**config.mk**
```make
export PLATFORM = ihp-sg13g2
export DESIGN_NAME = exec_ctrl_md_flat
export DESIGN_NICKNAME = d
export VERILOG_FILES = /design/src/rtl/exec_ctrl_md_if.sv /design/src/rtl/exec_ctrl_md.sv /design/src/flat_wrapper.sv
export SDC_FILE = /design/constraint.sdc
export NUM_CORES = 1
export LEC_CHECK = 0
export BUFFER_PORTS_ARGS = -buffer_cell sg13g2_buf_2
export CELL_PAD_IN_SITES_DETAIL_PLACEMENT = 1
export CELL_PAD_IN_SITES_GLOBAL_PLACEMENT = 1
export CORE_MARGIN = 20
export CORE_UTILIZATION = 49
export CTS_CLUSTER_DIAMETER = 100
export DETAILED_ROUTE_END_ITERATION = 16
export GPL_TIMING_DRIVEN = 0
export PLACE_DENSITY = 0.82
export RECOVER_POWER = 100
export REMOVE_ABC_BUFFERS = 1
export SKIP_CTS_REPAIR_TIMING = 1
export SYNTH_ARGS = -nofsm -noshare
export SYNTH_HDL_FRONTEND = slang
export SYNTH_SLANG_ARGS = --single-unit
```
**constraint.sdc**
```tcl
create_clock -name clk -period 3.5 [get_ports clk]
set_input_delay 0.35 -clock clk [delete_from_list [all_inputs] [get_ports clk]]
set_output_delay 0.35 -clock clk [all_outputs]
set_load 0.1 [all_outputs]
```
**src/rtl/exec_ctrl_md_if.sv**
```systemverilog
// -----------------------------------------------------------------------------
// exec_ctrl_md_if
// Groups the ID/EX-side signals of the execute-stage controller into one bundle.
//   master : pipeline side, drives the instruction fields and operands
//   slave  : exec_ctrl_md, drives the decode outputs, stall and M-ext result
// Signals:
//   valid_in, flush         instruction valid / kill current EX instruction
//   alu_op, funct7, funct3  decode fields
//   op_a, op_b              forwarded rs1/rs2 values
//   alu_ctrl, illegal,      combinational decode results
//   is_md
//   stall                   hold IF/ID/EX while an M op iterates
//   md_valid, md_result     registered M-extension result, one-cycle pulse
// -----------------------------------------------------------------------------
interface exec_ctrl_md_if #(
   parameter int XLEN = 32
);
   logic            valid_in;
   logic            flush;
   logic [1:0]      alu_op;
   logic [6:0]      funct7;
   logic [2:0]      funct3;
   logic [XLEN-1:0] op_a;
   logic [XLEN-1:0] op_b;
   logic [3:0]      alu_ctrl;
   logic            illegal;
   logic            is_md;
   logic            stall;
   logic            md_valid;
   logic [XLEN-1:0] md_result;

   modport master (
      output valid_in, flush, alu_op, funct7, funct3, op_a, op_b,
      input  alu_ctrl, illegal, is_md, stall, md_valid, md_result
   );

   modport slave (
      input  valid_in, flush, alu_op, funct7, funct3, op_a, op_b,
      output alu_ctrl, illegal, is_md, stall, md_valid, md_result
   );
endinterface

```
**src/rtl/exec_ctrl_md.sv**
```systemverilog
// -----------------------------------------------------------------------------
// exec_ctrl_md
// Execute-stage control for a 5-stage RV32 pipeline: full RV32I ALU decode plus
// an iterative shift-add multiplier / restoring divider for the M extension.
// Ports:
//   clk    rising-edge clock
//   reset  asynchronous, active-high reset
//   bus    exec_ctrl_md_if.slave (decode inputs, operands, decode outputs,
//          stall, md_valid, md_result)
// An M op stalls the pipeline from its issue cycle until the iterations finish,
// then md_result is shown with md_valid for exactly one cycle (state DONE).
// -----------------------------------------------------------------------------
module exec_ctrl_md #(
   parameter int XLEN = 32
) (
   input  logic          clk,
   input  logic          reset,
   exec_ctrl_md_if.slave bus
);
   localparam int CNT_W = $clog2(XLEN);

   localparam logic [6:0] F7_BASE = 7'b0000000;
   localparam logic [6:0] F7_ALT  = 7'b0100000;
   localparam logic [6:0] F7_MD   = 7'b0000001;

   typedef enum logic [3:0] {
      ALU_AND  = 4'b0000, ALU_OR  = 4'b0001, ALU_ADD = 4'b0010, ALU_XOR = 4'b0011,
      ALU_SLL  = 4'b0100, ALU_SRL = 4'b0101, ALU_SUB = 4'b0110, ALU_SRA = 4'b0111,
      ALU_SLT  = 4'b1000, ALU_SLTU = 4'b1001
   } alu_e;

   typedef enum logic [1:0] {S_IDLE, S_MUL, S_DIV, S_DONE} state_e;

   // funct3 table shared by R-type (funct7=0) and I-type
   function automatic alu_e base_op(input logic [2:0] f3);
      alu_e op;
      op = ALU_ADD;
      case (f3)
         3'b000: op = ALU_ADD;
         3'b001: op = ALU_SLL;
         3'b010: op = ALU_SLT;
         3'b011: op = ALU_SLTU;
         3'b100: op = ALU_XOR;
         3'b101: op = ALU_SRL;
         3'b110: op = ALU_OR;
         default: op = ALU_AND;
      endcase
      return op;
   endfunction

   // ---------------- ALU decode (purely combinational) ----------------------
   alu_e w_alu_ctrl;
   logic w_illegal;
   logic w_is_md;

   always_comb begin
      // NOTE: defaults first, so every path assigns every output and no latch is inferred.
      w_alu_ctrl = ALU_ADD;
      w_illegal  = 1'b0;
      w_is_md    = (bus.alu_op == 2'b10) && (bus.funct7 == F7_MD);
      case (bus.alu_op)
         2'b00: w_alu_ctrl = ALU_ADD;
         2'b01: w_alu_ctrl = ALU_SUB;
         2'b10: begin
            if (bus.funct7 == F7_BASE)                          w_alu_ctrl = base_op(bus.funct3);
            else if (bus.funct7 == F7_ALT && bus.funct3 == 3'b000) w_alu_ctrl = ALU_SUB;
            else if (bus.funct7 == F7_ALT && bus.funct3 == 3'b101) w_alu_ctrl = ALU_SRA;
            else if (!w_is_md)                                  w_illegal  = 1'b1;
         end
         default: begin
            // I-type: funct7 only matters for the shift encodings
            if (bus.funct3 == 3'b101) begin
               if (bus.funct7 == F7_ALT)       w_alu_ctrl = ALU_SRA;
               else if (bus.funct7 == F7_BASE) w_alu_ctrl = ALU_SRL;
               else                            w_illegal  = 1'b1;
            end else if (bus.funct3 == 3'b001 && bus.funct7 != F7_BASE) begin
               w_illegal = 1'b1;
            end else begin
               w_alu_ctrl = base_op(bus.funct3);
            end
         end
      endcase
   end

   // ---------------- M-extension sequencer ----------------------------------
   state_e            r_state, w_state_next;
   logic [2*XLEN-1:0] r_acc;       // MUL: {partial high, multiplier}; DIV: {remainder, dividend/quotient}
   logic [XLEN-1:0]   r_opb;       // MUL: |multiplicand|; DIV: |divisor|
   logic [CNT_W-1:0]  r_cnt;
   logic              r_neg_main;  // product / quotient must be negated
   logic              r_neg_rem;   // remainder must be negated
   logic              r_sel;       // MUL: take high half; DIV: take remainder
   logic              r_div_zero;
   logic              r_div_ovf;
   logic              r_md_valid;
   logic [XLEN-1:0]   r_md_result;

   logic              w_issue, w_is_div, w_a_signed, w_b_signed, w_a_neg, w_b_neg;
   logic [XLEN-1:0]   w_abs_a, w_abs_b;
   logic              w_last, w_div_special, w_finish;
   logic [XLEN:0]     w_mul_sum;
   logic [2*XLEN-1:0] w_mul_next, w_mul_prod;
   logic              w_div_ge;
   logic [XLEN-1:0]   w_div_sub;
   logic [2*XLEN-1:0] w_div_next;
   logic [XLEN-1:0]   w_quo, w_rem, w_result;

   // Issue is gated by reset so stall reads zero while reset is held.
   assign w_issue    = !reset && (r_state == S_IDLE) && bus.valid_in && w_is_md && !bus.flush;
   assign w_is_div   = bus.funct3[2];
   // MUL/MULH: both signed; MULHSU: a signed only; MULHU: neither. DIV/REM signed, DIVU/REMU not.
   assign w_a_signed = w_is_div ? !bus.funct3[0] : (bus.funct3[1:0] != 2'b11);
   assign w_b_signed = w_is_div ? !bus.funct3[0] : !bus.funct3[1];
   assign w_a_neg    = w_a_signed && bus.op_a[XLEN-1];
   assign w_b_neg    = w_b_signed && bus.op_b[XLEN-1];
   assign w_abs_a    = w_a_neg ? -bus.op_a : bus.op_a;
   assign w_abs_b    = w_b_neg ? -bus.op_b : bus.op_b;

   assign w_last        = (r_cnt == CNT_W'(XLEN - 1));
   assign w_div_special = (r_cnt == '0) && (r_div_zero || r_div_ovf);

   // Shift-add step: add multiplicand into the high half when the multiplier LSB is set.
   assign w_mul_sum  = {1'b0, r_acc[2*XLEN-1:XLEN]} + (r_acc[0] ? {1'b0, r_opb} : {(XLEN+1){1'b0}});
   assign w_mul_next = {w_mul_sum, r_acc[XLEN-1:1]};

   // Restoring step: the partial remainder after subtraction always fits XLEN bits,
   // so the low XLEN bits of a modular subtract are exact.
   assign w_div_ge   = r_acc[2*XLEN-1:XLEN-1] >= {1'b0, r_opb};
   assign w_div_sub  = r_acc[2*XLEN-2:XLEN-1] - r_opb;
   assign w_div_next = w_div_ge ? {w_div_sub, r_acc[XLEN-2:0], 1'b1}
                                : {r_acc[2*XLEN-2:0], 1'b0};

   always_comb begin
      w_mul_prod = r_neg_main ? -w_mul_next : w_mul_next;
      w_quo      = r_neg_main ? -w_div_next[XLEN-1:0] : w_div_next[XLEN-1:0];
      w_rem      = r_neg_rem ? -w_div_next[2*XLEN-1:XLEN] : w_div_next[2*XLEN-1:XLEN];
      w_result   = '0;
      if (r_state == S_MUL) begin
         w_result = r_sel ? w_mul_prod[2*XLEN-1:XLEN] : w_mul_prod[XLEN-1:0];
      end else if (r_div_zero && r_cnt == '0) begin
         // r_acc low half is still |op_a|; re-signing it recovers op_a
         w_result = r_sel ? (r_neg_rem ? -r_acc[XLEN-1:0] : r_acc[XLEN-1:0]) : '1;
      end else if (r_div_ovf && r_cnt == '0) begin
         // |most-negative| is itself, so the latched magnitude equals op_a
         w_result = r_sel ? '0 : r_acc[XLEN-1:0];
      end else begin
         w_result = r_sel ? w_rem : w_quo;
      end
   end

   always_comb begin
      w_state_next = r_state;
      case (r_state)
         S_IDLE: if (w_issue) w_state_next = w_is_div ? S_DIV : S_MUL;
         S_MUL:  if (bus.flush) w_state_next = S_IDLE;
                 else if (w_last) w_state_next = S_DONE;
         S_DIV:  if (bus.flush) w_state_next = S_IDLE;
                 else if (w_last || w_div_special) w_state_next = S_DONE;
         default: w_state_next = S_IDLE;
      endcase
   end

   assign w_finish = (r_state == S_MUL || r_state == S_DIV) && (w_state_next == S_DONE);

   always_ff @(posedge clk or posedge reset) begin
      if (reset) r_state <= S_IDLE;
      else       r_state <= w_state_next;
   end

   always_ff @(posedge clk or posedge reset) begin
      if (reset) begin
         r_acc       <= '0;
         r_opb       <= '0;
         r_cnt       <= '0;
         r_neg_main  <= 1'b0;
         r_neg_rem   <= 1'b0;
         r_sel       <= 1'b0;
         r_div_zero  <= 1'b0;
         r_div_ovf   <= 1'b0;
         r_md_valid  <= 1'b0;
         r_md_result <= '0;
      end else begin
         // NOTE: non-blocking everywhere here so every register samples pre-edge values.
         r_md_valid <= 1'b0;
         if (w_issue) begin
            r_acc      <= {{XLEN{1'b0}}, (w_is_div ? w_abs_a : w_abs_b)};
            r_opb      <= w_is_div ? w_abs_b : w_abs_a;
            r_cnt      <= '0;
            r_neg_main <= w_a_neg ^ w_b_neg;
            r_neg_rem  <= w_a_neg;
            r_sel      <= w_is_div ? bus.funct3[1] : (bus.funct3[1:0] != 2'b00);
            r_div_zero <= (bus.op_b == '0);
            r_div_ovf  <= w_a_signed && (bus.op_a == {1'b1, {(XLEN-1){1'b0}}}) && (bus.op_b == '1);
         end else if (r_state == S_MUL) begin
            r_acc <= w_mul_next;
            r_cnt <= r_cnt + CNT_W'(1);
         end else if (r_state == S_DIV) begin
            r_acc <= w_div_next;
            r_cnt <= r_cnt + CNT_W'(1);
         end
         if (w_finish) begin
            r_md_result <= w_result;
            r_md_valid  <= 1'b1;
         end
      end
   end

   assign bus.alu_ctrl  = w_alu_ctrl;
   assign bus.illegal   = w_illegal;
   assign bus.is_md     = w_is_md;
   assign bus.stall     = w_issue || (r_state == S_MUL) || (r_state == S_DIV);
   assign bus.md_valid  = r_md_valid;
   assign bus.md_result = r_md_result;
endmodule

```
**src/flat_wrapper.sv**
```systemverilog
// flat-port wrapper written by rule: the top's interface ports become plain ports
module exec_ctrl_md_flat 
#(
   parameter int XLEN = 32
)
  (clk, reset, bus_valid_in, bus_flush, bus_alu_op, bus_funct7, bus_funct3, bus_op_a, bus_op_b, bus_alu_ctrl, bus_illegal, bus_is_md, bus_stall, bus_md_valid, bus_md_result);
  exec_ctrl_md_if #(.XLEN(XLEN)) bus_i ();
  input  logic clk;
  input  logic reset;
  input wire logic [$bits(bus_i.valid_in)-1:0] bus_valid_in;
  input wire logic [$bits(bus_i.flush)-1:0] bus_flush;
  input wire logic [$bits(bus_i.alu_op)-1:0] bus_alu_op;
  input wire logic [$bits(bus_i.funct7)-1:0] bus_funct7;
  input wire logic [$bits(bus_i.funct3)-1:0] bus_funct3;
  input wire logic [$bits(bus_i.op_a)-1:0] bus_op_a;
  input wire logic [$bits(bus_i.op_b)-1:0] bus_op_b;
  output wire logic [$bits(bus_i.alu_ctrl)-1:0] bus_alu_ctrl;
  output wire logic [$bits(bus_i.illegal)-1:0] bus_illegal;
  output wire logic [$bits(bus_i.is_md)-1:0] bus_is_md;
  output wire logic [$bits(bus_i.stall)-1:0] bus_stall;
  output wire logic [$bits(bus_i.md_valid)-1:0] bus_md_valid;
  output wire logic [$bits(bus_i.md_result)-1:0] bus_md_result;
  assign bus_i.valid_in = bus_valid_in;
  assign bus_i.flush = bus_flush;
  assign bus_i.alu_op = bus_alu_op;
  assign bus_i.funct7 = bus_funct7;
  assign bus_i.funct3 = bus_funct3;
  assign bus_i.op_a = bus_op_a;
  assign bus_i.op_b = bus_op_b;
  assign bus_alu_ctrl = bus_i.alu_ctrl;
  assign bus_illegal = bus_i.illegal;
  assign bus_is_md = bus_i.is_md;
  assign bus_stall = bus_i.stall;
  assign bus_md_valid = bus_i.md_valid;
  assign bus_md_result = bus_i.md_result;
  exec_ctrl_md #(.XLEN(XLEN)) u_core (.clk(clk), .reset(reset), .bus(bus_i));
endmodule
```
==> results.md, run 1 <==
* R2r setup slk at -440 ps
* Crit-path max FO at 8
* Critical Path Source Type: flip-flop
* Root buf cell: buf_8
* Syn Area/Cell at roughly 12 sq um
* Clock Path Buffers at 3
* FF+latch count, synth at 141
* Clock transition at path regs at 30 ps
* Max stage delay cell, worst path: nor4_2
* Metal3 GRT Util at 25.12%
* GR Util Metal4 at 2.494%
* Initial core utilization at 50.20%
* Power Dens Cells at 136.9 nW/um^2
* First-pass GRT wire length at about 170000 um
* Gr usage total at 15.94%
* Antenna violations before repair at 0
* Final clock skew at 9.215 ps
* # diodes at 0
* Setup Viol. Count Final at 24
* Die Span X at 307.0 um
* Start point of the critical path: u_core.r_opb[11]
* Max-cap violation count at 0
* DRC at 0
* Largest net degree at the start of global routing at 17
* Min-Delay Startpoint: bus_op_a[31]
* Req. time, crit path at 3750 ps
* Vias at between 20000 and 30000
* DRT Wirelength at 125800 um
* Violated checks: max-fanout violations, negative setup slack
* Commonest non-fill, non-tap cell in the layout: buf_1
* Slowest cell delay on critical path at ~270 ps
* Netlist cell types at 37
* Die area at 94280 sq um
* Seq/Total Area, Yosys at 19.77%
* Clk sinks at about 140
* CTS Buf Count at 49
* Vias in the first global route at 22921
* Max-fanout violation count at 1
* Run status: complete, but fails checks
* DRT Pass-1 Iters at 5
* Worst slew pin tran at between 500 and 600 ps
* Reg-to-Reg End: u_core.bus.md_result[30]
* Switching power at 0.001378 W
* Worst setup margin at -441.6 ps
* Number of nets with antenna violations after routing at 0
* Iter 0 DRT Violations at around 2500
* Most frequent cells in the layout: 394 x buf_1, 358 x o21ai_1, 326 x nand2_1, 263 x nor2_1, 200 x a21oi_1
* Final Core Density at between 50 and 60%
* Ports placed on the boundary at 120
* Busiest grt layer: Metal2
* Relative slew margins at about four fifths
* Final RePlAce weighted congestion at 0.5570
* Clk network pwr share at 40.2%
* Syn Inst Count at between 2000 and 3000
* Share of cells above drive strength 1 at 8.978%
* Static leakage power at approximately 1800 nW
* Worst R2R Start: u_core.r_opb[11]
* Chip Height at a little over 300 um
* P&R area growth vs syn at 9.320%
* DR WL/cell at 39.23 um
* Setup WS pre-CTS at -1719 ps
* Max-slew violations at 0
* Post-Layout Inst Area at 38200 sq um
* TAP cells at 0
* Row count at 69
* Cell count of the worst reg-to-reg path at 24
* Cell Int Power at 0.003851 W
* Mapped Area at 34940 sq um
* Remaining global-route overflow at 0
* Max Clk Rate at 253.7 MHz
* Net Sw Frac at 26.34%
* Core area at 69610 sq um
* Hpwl dp at 94060 um
* Pwr Total at 0.005231 W
* Worst EP arrival at 4190 ps
* VDD IR max at 3001 uV
* HP Class: in -> reg
* Placed cell areas at between 30000 and 40000 sq um
* Reg power frac at about two fifths
* Critical setup path kind: reg -> reg
* Logic pwr share at 18.1%
* H-tree depth at 5
* Metal2 Track Usage GR at between 30% and 40%
* TritonCTS clock tree: done
* CP Capture Type: flip-flop
* WHS at 172.8 ps
* Hold depth at 3
* Fin crit period at between 3000 and 4000 ps
* Yosys warns at 1
* CP cell instances: buf_1 > buf_2 > nor2b_1 > or4_1 > nor4_2 > a22oi_1 > o21ai_1 > a21oi_2 > buf_8 > buf_16 > a21o_2 > buf_1 > buf_2 > a22oi_1 > nand3_1 > nor4_2 > nand4_1 > buf_2 > nor3_2 > buf_8 > nand2_2 > mux2_1 > o21ai_1 > a22oi_1
* Vias/cell at between 7 and 8
* Nets@finish at 3277
* Final hold viol count at 0
* Worst-Skew Late Latency at between 300 and 400 ps
* Hold path endpoint: u_core.r_acc[31]
* RSZ-0062 raised after global routing: true
* I/O Buffers at 119
* Period Utilization, post-route at 112.6%
metal layers:
metal | part of all wire (%) | wire length (um)
Metal2 | 43 | 54630
Metal3 | 43 | 53670
Metal4 | 13 | 16700
Metal5 | 0.68 | 850
through the flow:
stage               setup TNS, ps  std cells
global route                -9536       3208
detailed placement         -45080       3057
CTS                        -49500       3119
finish                      -6236       3208
global placement          -324330       2702
floorplan                  -54270       2583
state kept, by name, summed over array words and instances (netlist names):
name	cells
u_core.r_acc	64
u_core.bus.md_result	32
u_core.r_opb	32
u_core.r_cnt	5
u_core.r_state	2
u_core.bus.md_valid	1
u_core.r_div_ovf	1
u_core.r_div_zero	1
u_core.r_neg_main	1
u_core.r_neg_rem	1
u_core.r_sel	1
synthesized netlist by cell type, drive strengths merged:
master,instances,share of area (%)
or3,23,0.84
nor2b,48,1.3
nand3b,16,0.58
nor3,79,2.1
a221oi,89,3.7
nand2b,68,1.8
buf,393,9.7
a21o,66,2.4
a21oi,212,5.5
and2,55,1.4
mux2,43,2.2
a22oi,88,2.7
nor2,265,5.5
o21ai,358,9.3
xor2,95,3.9
nand2,332,6.9
inv,110,1.7
mux4,10,1.1
and4,11,0.46
xnor2,199,8.3
or4,23,0.96
or2,36,0.93
nand4,48,1.5
nor4,56,2.1
dfrbpq,141,20
and3,24,0.87
nand3,88,2.3
worst max path at each step:
stage / end / slack (ps) / depth (start not counted)
2_1_floorplan: u_core.bus.md_result[21] / -1870 / 15
3_3_place_gp: u_core.bus.md_result[28] / -4280 / 11
3_5_place_dp: u_core.bus.md_result[29] / -1720 / 22
4_1_cts: u_core.bus.md_result[29] / -1800 / 22
5_1_grt: u_core.bus.md_result[22] / -570 / 27
6_report: u_core.bus.md_result[30] / -440 / 24
critical path, delay by kind of cell (launching register included):
kind | cells | cell delay (ps)
AO/OA/AOI/OAI | 7 | 1000
buffers and inverters | 8 | 1150
flip-flops | 1 | 180
multiplexers | 1 | 140
AND/OR/NAND/NOR | 8 | 1320
cell type report:
cell class / count / area (sq um)
fill: 5306 / 31410
clock inverter: 13 / 70.76
inverter: 110 / 624.2
sequential: 141 / 6916
timing repair buffer: 563 / 4857
multi-input combinational: 2332 / 24230
clock buffer: 49 / 1504
cell families (layout without fill, tap and decap cells):
family / count (synthesis) / count (layout) / synth area share [%]
AO/OA/AOI/OAI: 813 / 813 / 23.66
XOR/XNOR: 294 / 294 / 12.21
buffers and inverters: 503 / 735 / 11.45
flip-flops: 141 / 141 / 19.77
multiplexers: 53 / 53 / 3.323
AND/OR/NAND/NOR: 1172 / 1172 / 29.58
power by group through the flow:
stage	Clock, W	Sequential [W]	Combinational (W)
CTS	0.00206	0.00218	0.000862
detailed placement	0	0.00219	0.000850
global route	0.00216	0.00219	0.00101
floorplan	0	0.00224	0.000496
finish	0.00210	0.00218	0.000945
global placement	0	0.00229	0.000691
Power figures use the tool's default switching activity.
==> run 2: changes to the inputs <==
--- a/config.mk
+++ b/config.mk
@@ -8,12 +8,13 @@
 export BUFFER_PORTS_ARGS = -buffer_cell sg13g2_buf_2
 export CELL_PAD_IN_SITES_DETAIL_PLACEMENT = 1
 export CELL_PAD_IN_SITES_GLOBAL_PLACEMENT = 1
+export CORE_ASPECT_RATIO = 0.75
 export CORE_MARGIN = 20
-export CORE_UTILIZATION = 49
+export CORE_UTILIZATION = 40
 export CTS_CLUSTER_DIAMETER = 100
 export DETAILED_ROUTE_END_ITERATION = 16
 export GPL_TIMING_DRIVEN = 0
-export PLACE_DENSITY = 0.82
+export PLACE_DENSITY = 0.68
 export RECOVER_POWER = 100
 export REMOVE_ABC_BUFFERS = 1
 export SKIP_CTS_REPAIR_TIMING = 1
==> run 2 against run 1 <==
Net effect: critical path type unchanged; non-clock buffer count grew 38; core utilization shrank 9.6 points; die area grew 20%; total power grew 14%; sequential power is essentially flat; fmax grew 3.9%; sequential cell count is the same; clock-buffer cell count is the same; largest power group is now clock; the run still ends with max-fanout violations, negative setup slack unresolved; critical path depth grew 2.
==> results.md, run 2 (same netlist as run 1, synthesis figures left out) <==
* # diodes at 0
* DRT Wirelength at approximately 120000 um
* Max-slew violations at 0
* Switching power at 0.001437 W
* Metal3 Wirelength at 60540 um
* RSZ-0062 raised after global routing: true
* Ports placed on the boundary at 120
* Slowest cell delay on critical path at 240 ps
* Cell Int Power at about 0.0045 W
* Net Sw Frac at 24.09%
* Routed Metal2 length at 54910 um
* Most frequent CP cell: buf_2
* Sum Neg Setup Slack at -3208 ps
* Post-Layout Cell Count at about 3200
* Iter 0 DRT Violations at 1805
* Metal4 routed WL at 7929 um
* H-tree depth at 5
* Gr usage total at 13.46%
* Die area at roughly 110000 sq um
* Critical Path Source Type: flip-flop
* Req. time, crit path at between 3000 and 4000 ps
* Max stage delay cell, worst path: dfrbpq_1
* Logic pwr share at 15.7%
* Worst Path Buf+Inv at 11
* Die Span X at between 300 and 400 um
* Setup Viol. Count Final at 19
* Fin crit period at 3795 ps
* First-pass GRT wire length at 176800 um
* DRT Pass-1 Iters at 5
* Vias at 23509
* Run status: complete, but fails checks
* Static leakage power at about 2800 nW
* Vias in the first global route at approximately 23000
* Violated checks: max-fanout violations, negative setup slack
* Nets@finish at 3315
* Top delay family on crit path: buffers and inverters
* Antenna violations before repair at 0
* Power Dens Cells at 152.5 nW/um^2
* Max reg flops at 64
* Worst slew pin tran at roughly 500 ps
* Final RePlAce weighted congestion at around 0.55
* I/O Buffers at 119
* Worst setup margin at -295.4 ps
* Max-cap violation count at 0
* VDD IR max at 6649 uV
* Worst EP arrival at slightly below 4000 ps
* Vias/cell at 7.242
* Clock transition at path regs at 20 ps
* Max Clk Rate at around 260 MHz
* Largest net degree at the start of global routing at 17
* Initial core utilization at 40.49%
* DR WL/cell at 38.16 um
* Reg power frac at 36.7%
* Largest reg by FF count: u_core.r_acc
* Clk network pwr share at 47.6%
* Most frequent cells in the layout: 442 x buf_1, 358 x o21ai_1, 324 x nand2_1, 260 x nor2_1, 207 x a21oi_1
* Share of cells above drive strength 1 at 8.872%
* DRC at 0
* Critical setup path kind: reg -> reg
* Period Utilization, post-route at 108.4%
* Pwr Total at between 0.005 and 0.006 W
* Clk sinks at 141
* Number of nets with antenna violations after routing at 0
* Final hold viol count at 0
* Chip Height at roughly 300 um
* TAP cells at 0
* Relative slew margins at 79.51%
* Max-fanout violation count at 1
* Clock Path Buffers at 3
* CTS Buf Count at 49
* Root buf cell: buf_16
* Final Core Density at 45.31%
* Hpwl dp at between 90000 and 100000 um
* P&R area growth vs syn at 11.92%
* Crit-path max FO at 8
* Remaining global-route overflow at 0
* Final clock skew at around 8.6 ps
* Commonest non-fill, non-tap cell in the layout: buf_1
* Placed Cells at 3063
* TritonCTS clock tree: done
* Row count at 67
* CP Capture Type: flip-flop
* Worst-Skew Late Latency at 290 ps
* Core area at approximately 86000 sq um
* HP Class: in -> reg
-- run 2: changes by cell type in the layout (fill, tap and decap cells not counted), moves of 8 or more --
cell / before / now
buf_1: 394 / 442
buf_16: 23 / 53
buf_8: 40 / 13
buf_4: 20 / 12
-- run 2: path summary, 6_finish.rpt --
| kind | startpoint | end | slack [ps] | cells after the start |
|---|---|---|---|---|
| max | u_core.r_opb[17] | u_core.bus.md_result[30] | -300 | 26 |
| min | bus_funct3[1] | u_core.r_sel | 260 | 3 |
| max reg2reg | u_core.r_opb[17] | u_core.bus.md_result[30] | -300 | 26 |
| min reg2reg | u_core.bus.md_result[9] | u_core.bus.md_result[9] | 280 | 2 |
| max in group asynchronous | reset | u_core.bus.md_result[28] | 1890 | 6 |
| min in group asynchronous | reset | u_core.r_acc[61] | 620 | 3 |
-- run 2: power groups by stage --
stage	sequential (W)	combinational (W)	clock [W]
2_1_floorplan	0.00224	0.000496	0
3_3_place_gp	0.00229	0.000713	0
3_5_place_dp	0.00220	0.000871	0
4_1_cts	0.00218	0.000879	0.00283
5_1_grt	0.00219	0.00101	0.00291
6_report	0.00219	0.000937	0.00284
-- run 2: tightest hold or removal path, stage by stage --
cell and delay (ps):
buf_2 60, a21oi_1 50, o21ai_1 50
-- run 2: routing by layer --
| metal | vias up | part of all wire, % | GRT usage (%) |
|---|---|---|---|
| Metal1 | 10851 | - | - |
| Metal2 | 11507 | 44 | 29.11 |
| Metal3 | 1108 | 49 | 24.41 |
| Metal4 | 43 | 6.4 | 0.6032 |
| Metal5 | - | 0.39 | 0.05760 |
-- run 2: layout make-up --
class | instances | area [sq um]
Fill cell | 6532 | 47200
Multi-Input combinational cell | 2332 | 24210
Sequential cell | 141 | 6929
Timing Repair Buffer | 601 | 5049
Clock buffer | 49 | 2223
Inverter | 110 | 627.8
Clock inverter | 13 | 70.76
-- run 2: per-stage QoR --
| step | worst slack (ps) | instance area [sq um] | hold slack, ps |
|---|---|---|---|
| 5_1_grt | -429.4 | 39110 | 260.4 |
| 4_1_cts | -2105 | 37540 | 237.8 |
| 2_1_floorplan | -1875 | 31550 | 295.7 |
| 3_3_place_gp | -4243 | 32630 | 273.6 |
| 6_report | -295.4 | 39110 | 264.5 |
| 3_5_place_dp | -2053 | 35250 | 279.5 |
==> run 3: changes to the inputs <==
--- a/config.mk
+++ b/config.mk
@@ -17,6 +17,7 @@
 export PLACE_DENSITY = 0.68
 export RECOVER_POWER = 100
 export REMOVE_ABC_BUFFERS = 1
+export SETUP_SLACK_MARGIN = 0.05
 export SKIP_CTS_REPAIR_TIMING = 1
 export SYNTH_ARGS = -nofsm -noshare
 export SYNTH_HDL_FRONTEND = slang
==> run 3 against run 2 <==
Net effect: the run still ends with max-fanout violations, negative setup slack unresolved; cell area up 1.8%; worst hold slack better by 1.4 ps; final cell count up 1.9%; register-to-register slack worse by 60 ps; clock-buffer cell count unchanged; critical path type unchanged; largest power group unchanged; highest routed layer unchanged.
==> results.md, run 3 (same netlist as run 1, synthesis figures left out) <==
* Antenna violations before repair at 0
* Iter 0 DRT Violations at 1764
* Chip Height at just under 300 um
* Worst R2R Start: u_core.r_opb[1]
* TritonCTS clock tree: done
* VDD IR max at 3824 uV
* Share of cells above drive strength 1 at a little under a tenth
* Critical Path Source Type: flip-flop
* H-tree depth at 5
* Violated checks: max-fanout violations, negative setup slack
* Most frequent CP cell: buf_1
* Final hold viol count at 0
* Critical setup path kind: reg -> reg
* FILL cells at 6521
* Root buf cell: buf_16
* Register Area at between 6000 and 7000 sq um
* Ports placed on the boundary at 120
* Min-Delay Startpoint: bus_funct3[1]
* Relative slew margins at 78.95%
* Max-slew violations at 0
* Cell count of the worst reg-to-reg path at 33
* Worst EP arrival at 4010 ps
* Worst slew pin tran at 527.7 ps
* First-pass GRT wire length at 176800 um
* Placed cell areas at 35250 sq um
* Max stage delay cell, worst path: dfrbpq_2
* Vias in the first global route at between 20000 and 25000
* Clk sinks at roughly 140
* CTS Buf Count at 49
* DRT Wirelength at 125800 um
* Final clock skew at 5.438 ps
* Remaining global-route overflow at 0
* Clock transition at path regs at 20 ps
* P&R area growth vs syn at 13.89%
* TAP cells at 0
* Row count at between 60 and 70
* Worst setup margin at -359.9 ps
* Gr usage total at 13.46%
* Vias/cell at 7.236
* Die area at 112800 sq um
* CP Capture Type: flip-flop
* Static leakage power at roughly 2800 nW
* Post-Layout Cell Count at 3308
* Fin crit period at 3860 ps
* HP Class: in -> reg
* Metal3 Wirelength at 60960 um
* Period Utilization, post-route at 110.3%
* Run status: complete, but fails checks
* RSZ-0062 raised after global routing: true
* Number of nets with antenna violations after routing at 0
* Slowest cell delay on critical path at 220 ps
* Largest net degree at the start of global routing at 17
* Multi-input logic area at 24230 sq um
* Hpwl dp at 99250 um
* Worst-Skew Late Latency at 290 ps
* Hold path endpoint: u_core.r_sel
* DRC at 0
* Req. time, crit path at roughly 3700 ps
* Reg-to-Reg End: u_core.bus.md_result[30]
* Max-cap violation count at 0
* Placed Cells at 3063
* Initial core utilization at 40.49%
* Die Span X at approximately 380 um
* Max-fanout violation count at 1
* Routed Metal2 length at ~55000 um
* Crit-path max FO at 8
* Max Clk Rate at 259.1 MHz
* Hold depth at 3
* Nets@finish at 3377
* Max reg flops at 64
* Commonest non-fill, non-tap cell in the layout: buf_1
* Setup Viol. Count Final at 21
* Core area at 86310 sq um
* Post-Layout Inst Area at 39800 sq um
* Most frequent cells in the layout: 486 x buf_1, 358 x o21ai_1, 325 x nand2_1, 260 x nor2_1, 207 x a21oi_1
* Power Dens Cells at 150.7 nW/um^2
* Metal4 routed WL at between 9000 and 10000 um
* Vias at 23938
* # diodes at 0
* I/O Buffers at 119
* Clock Path Buffers at 3
* Final RePlAce weighted congestion at 0.5460
* DRT Pass-1 Iters at 5
* DR WL/cell at 38.04 um
* Largest reg by FF count: u_core.r_acc
* R2r setup slk at -360 ps
==> run 3: worst max-delay path by stage <==
stage               slack [ps]                       end             from  depth (start not counted)
global placement         -4240  u_core.bus.md_result[21]    bus_funct7[6]                         16
global route              -490  u_core.bus.md_result[30]  u_core.r_opb[1]                         33
CTS                      -2110  u_core.bus.md_result[30]  u_core.r_opb[1]                         23
finish                    -360  u_core.bus.md_result[30]  u_core.r_opb[1]                         33
detailed placement       -2050  u_core.bus.md_result[30]  u_core.r_opb[1]                         23
floorplan                -1870  u_core.bus.md_result[21]    bus_funct7[6]                         15
==> run 3: per-stage QoR <==
step	worst slack, ps	hold WS (ps)	utilization (%)	TNS (ps)	total power [W]
detailed placement	-2053	279.5	40.84	-58140	0.003066
floorplan	-1875	295.7	-	-54270	0.002740
CTS	-2105	237.8	43.50	-60550	0.005886
global route	-489.1	260.4	46.11	-8407	0.006145
global placement	-4243	273.6	37.81	-346090	0.003004
finish	-359.9	266.0	46.11	-4284	0.005998
==> run 3: final cells by class <==
class,count,area share [%]
inverters,110,1.573
clock inverters,13,0.1778
clock buffers,49,5.585
multi-input cells,2332,60.88
flip-flops and latches,141,17.42
repair buffers,663,14.37
==> run 3: worst max-delay path: cells and delay by family, from the launching register on <==
| family | cells | cell delay [ps] |
|---|---|---|
| AND/OR/NAND/NOR | 6 | 740 |
| buffers and inverters | 19 | 1690 |
| flip-flops | 1 | 220 |
| AO/OA/AOI/OAI | 6 | 780 |
| XOR/XNOR | 1 | 150 |
| multiplexers | 1 | 140 |
==> run 3: layer usage <==
layer	share of wire [%]	global-route usage [%]	vias to the layer above
Metal2	44	29.11	11678
Metal1	-	-	10973
Metal4	7.3	0.6032	54
Metal5	0.35	0.05760	-
Metal3	48	24.41	1233
==> run 3: power by group <==
part / switching (W) / internal [W] / total [W]
Combinational: 0.000614 / 0.000356 / 0.000970
Sequential: 0.0000393 / 0.00215 / 0.00219
Clock: 0.000797 / 0.00204 / 0.00284
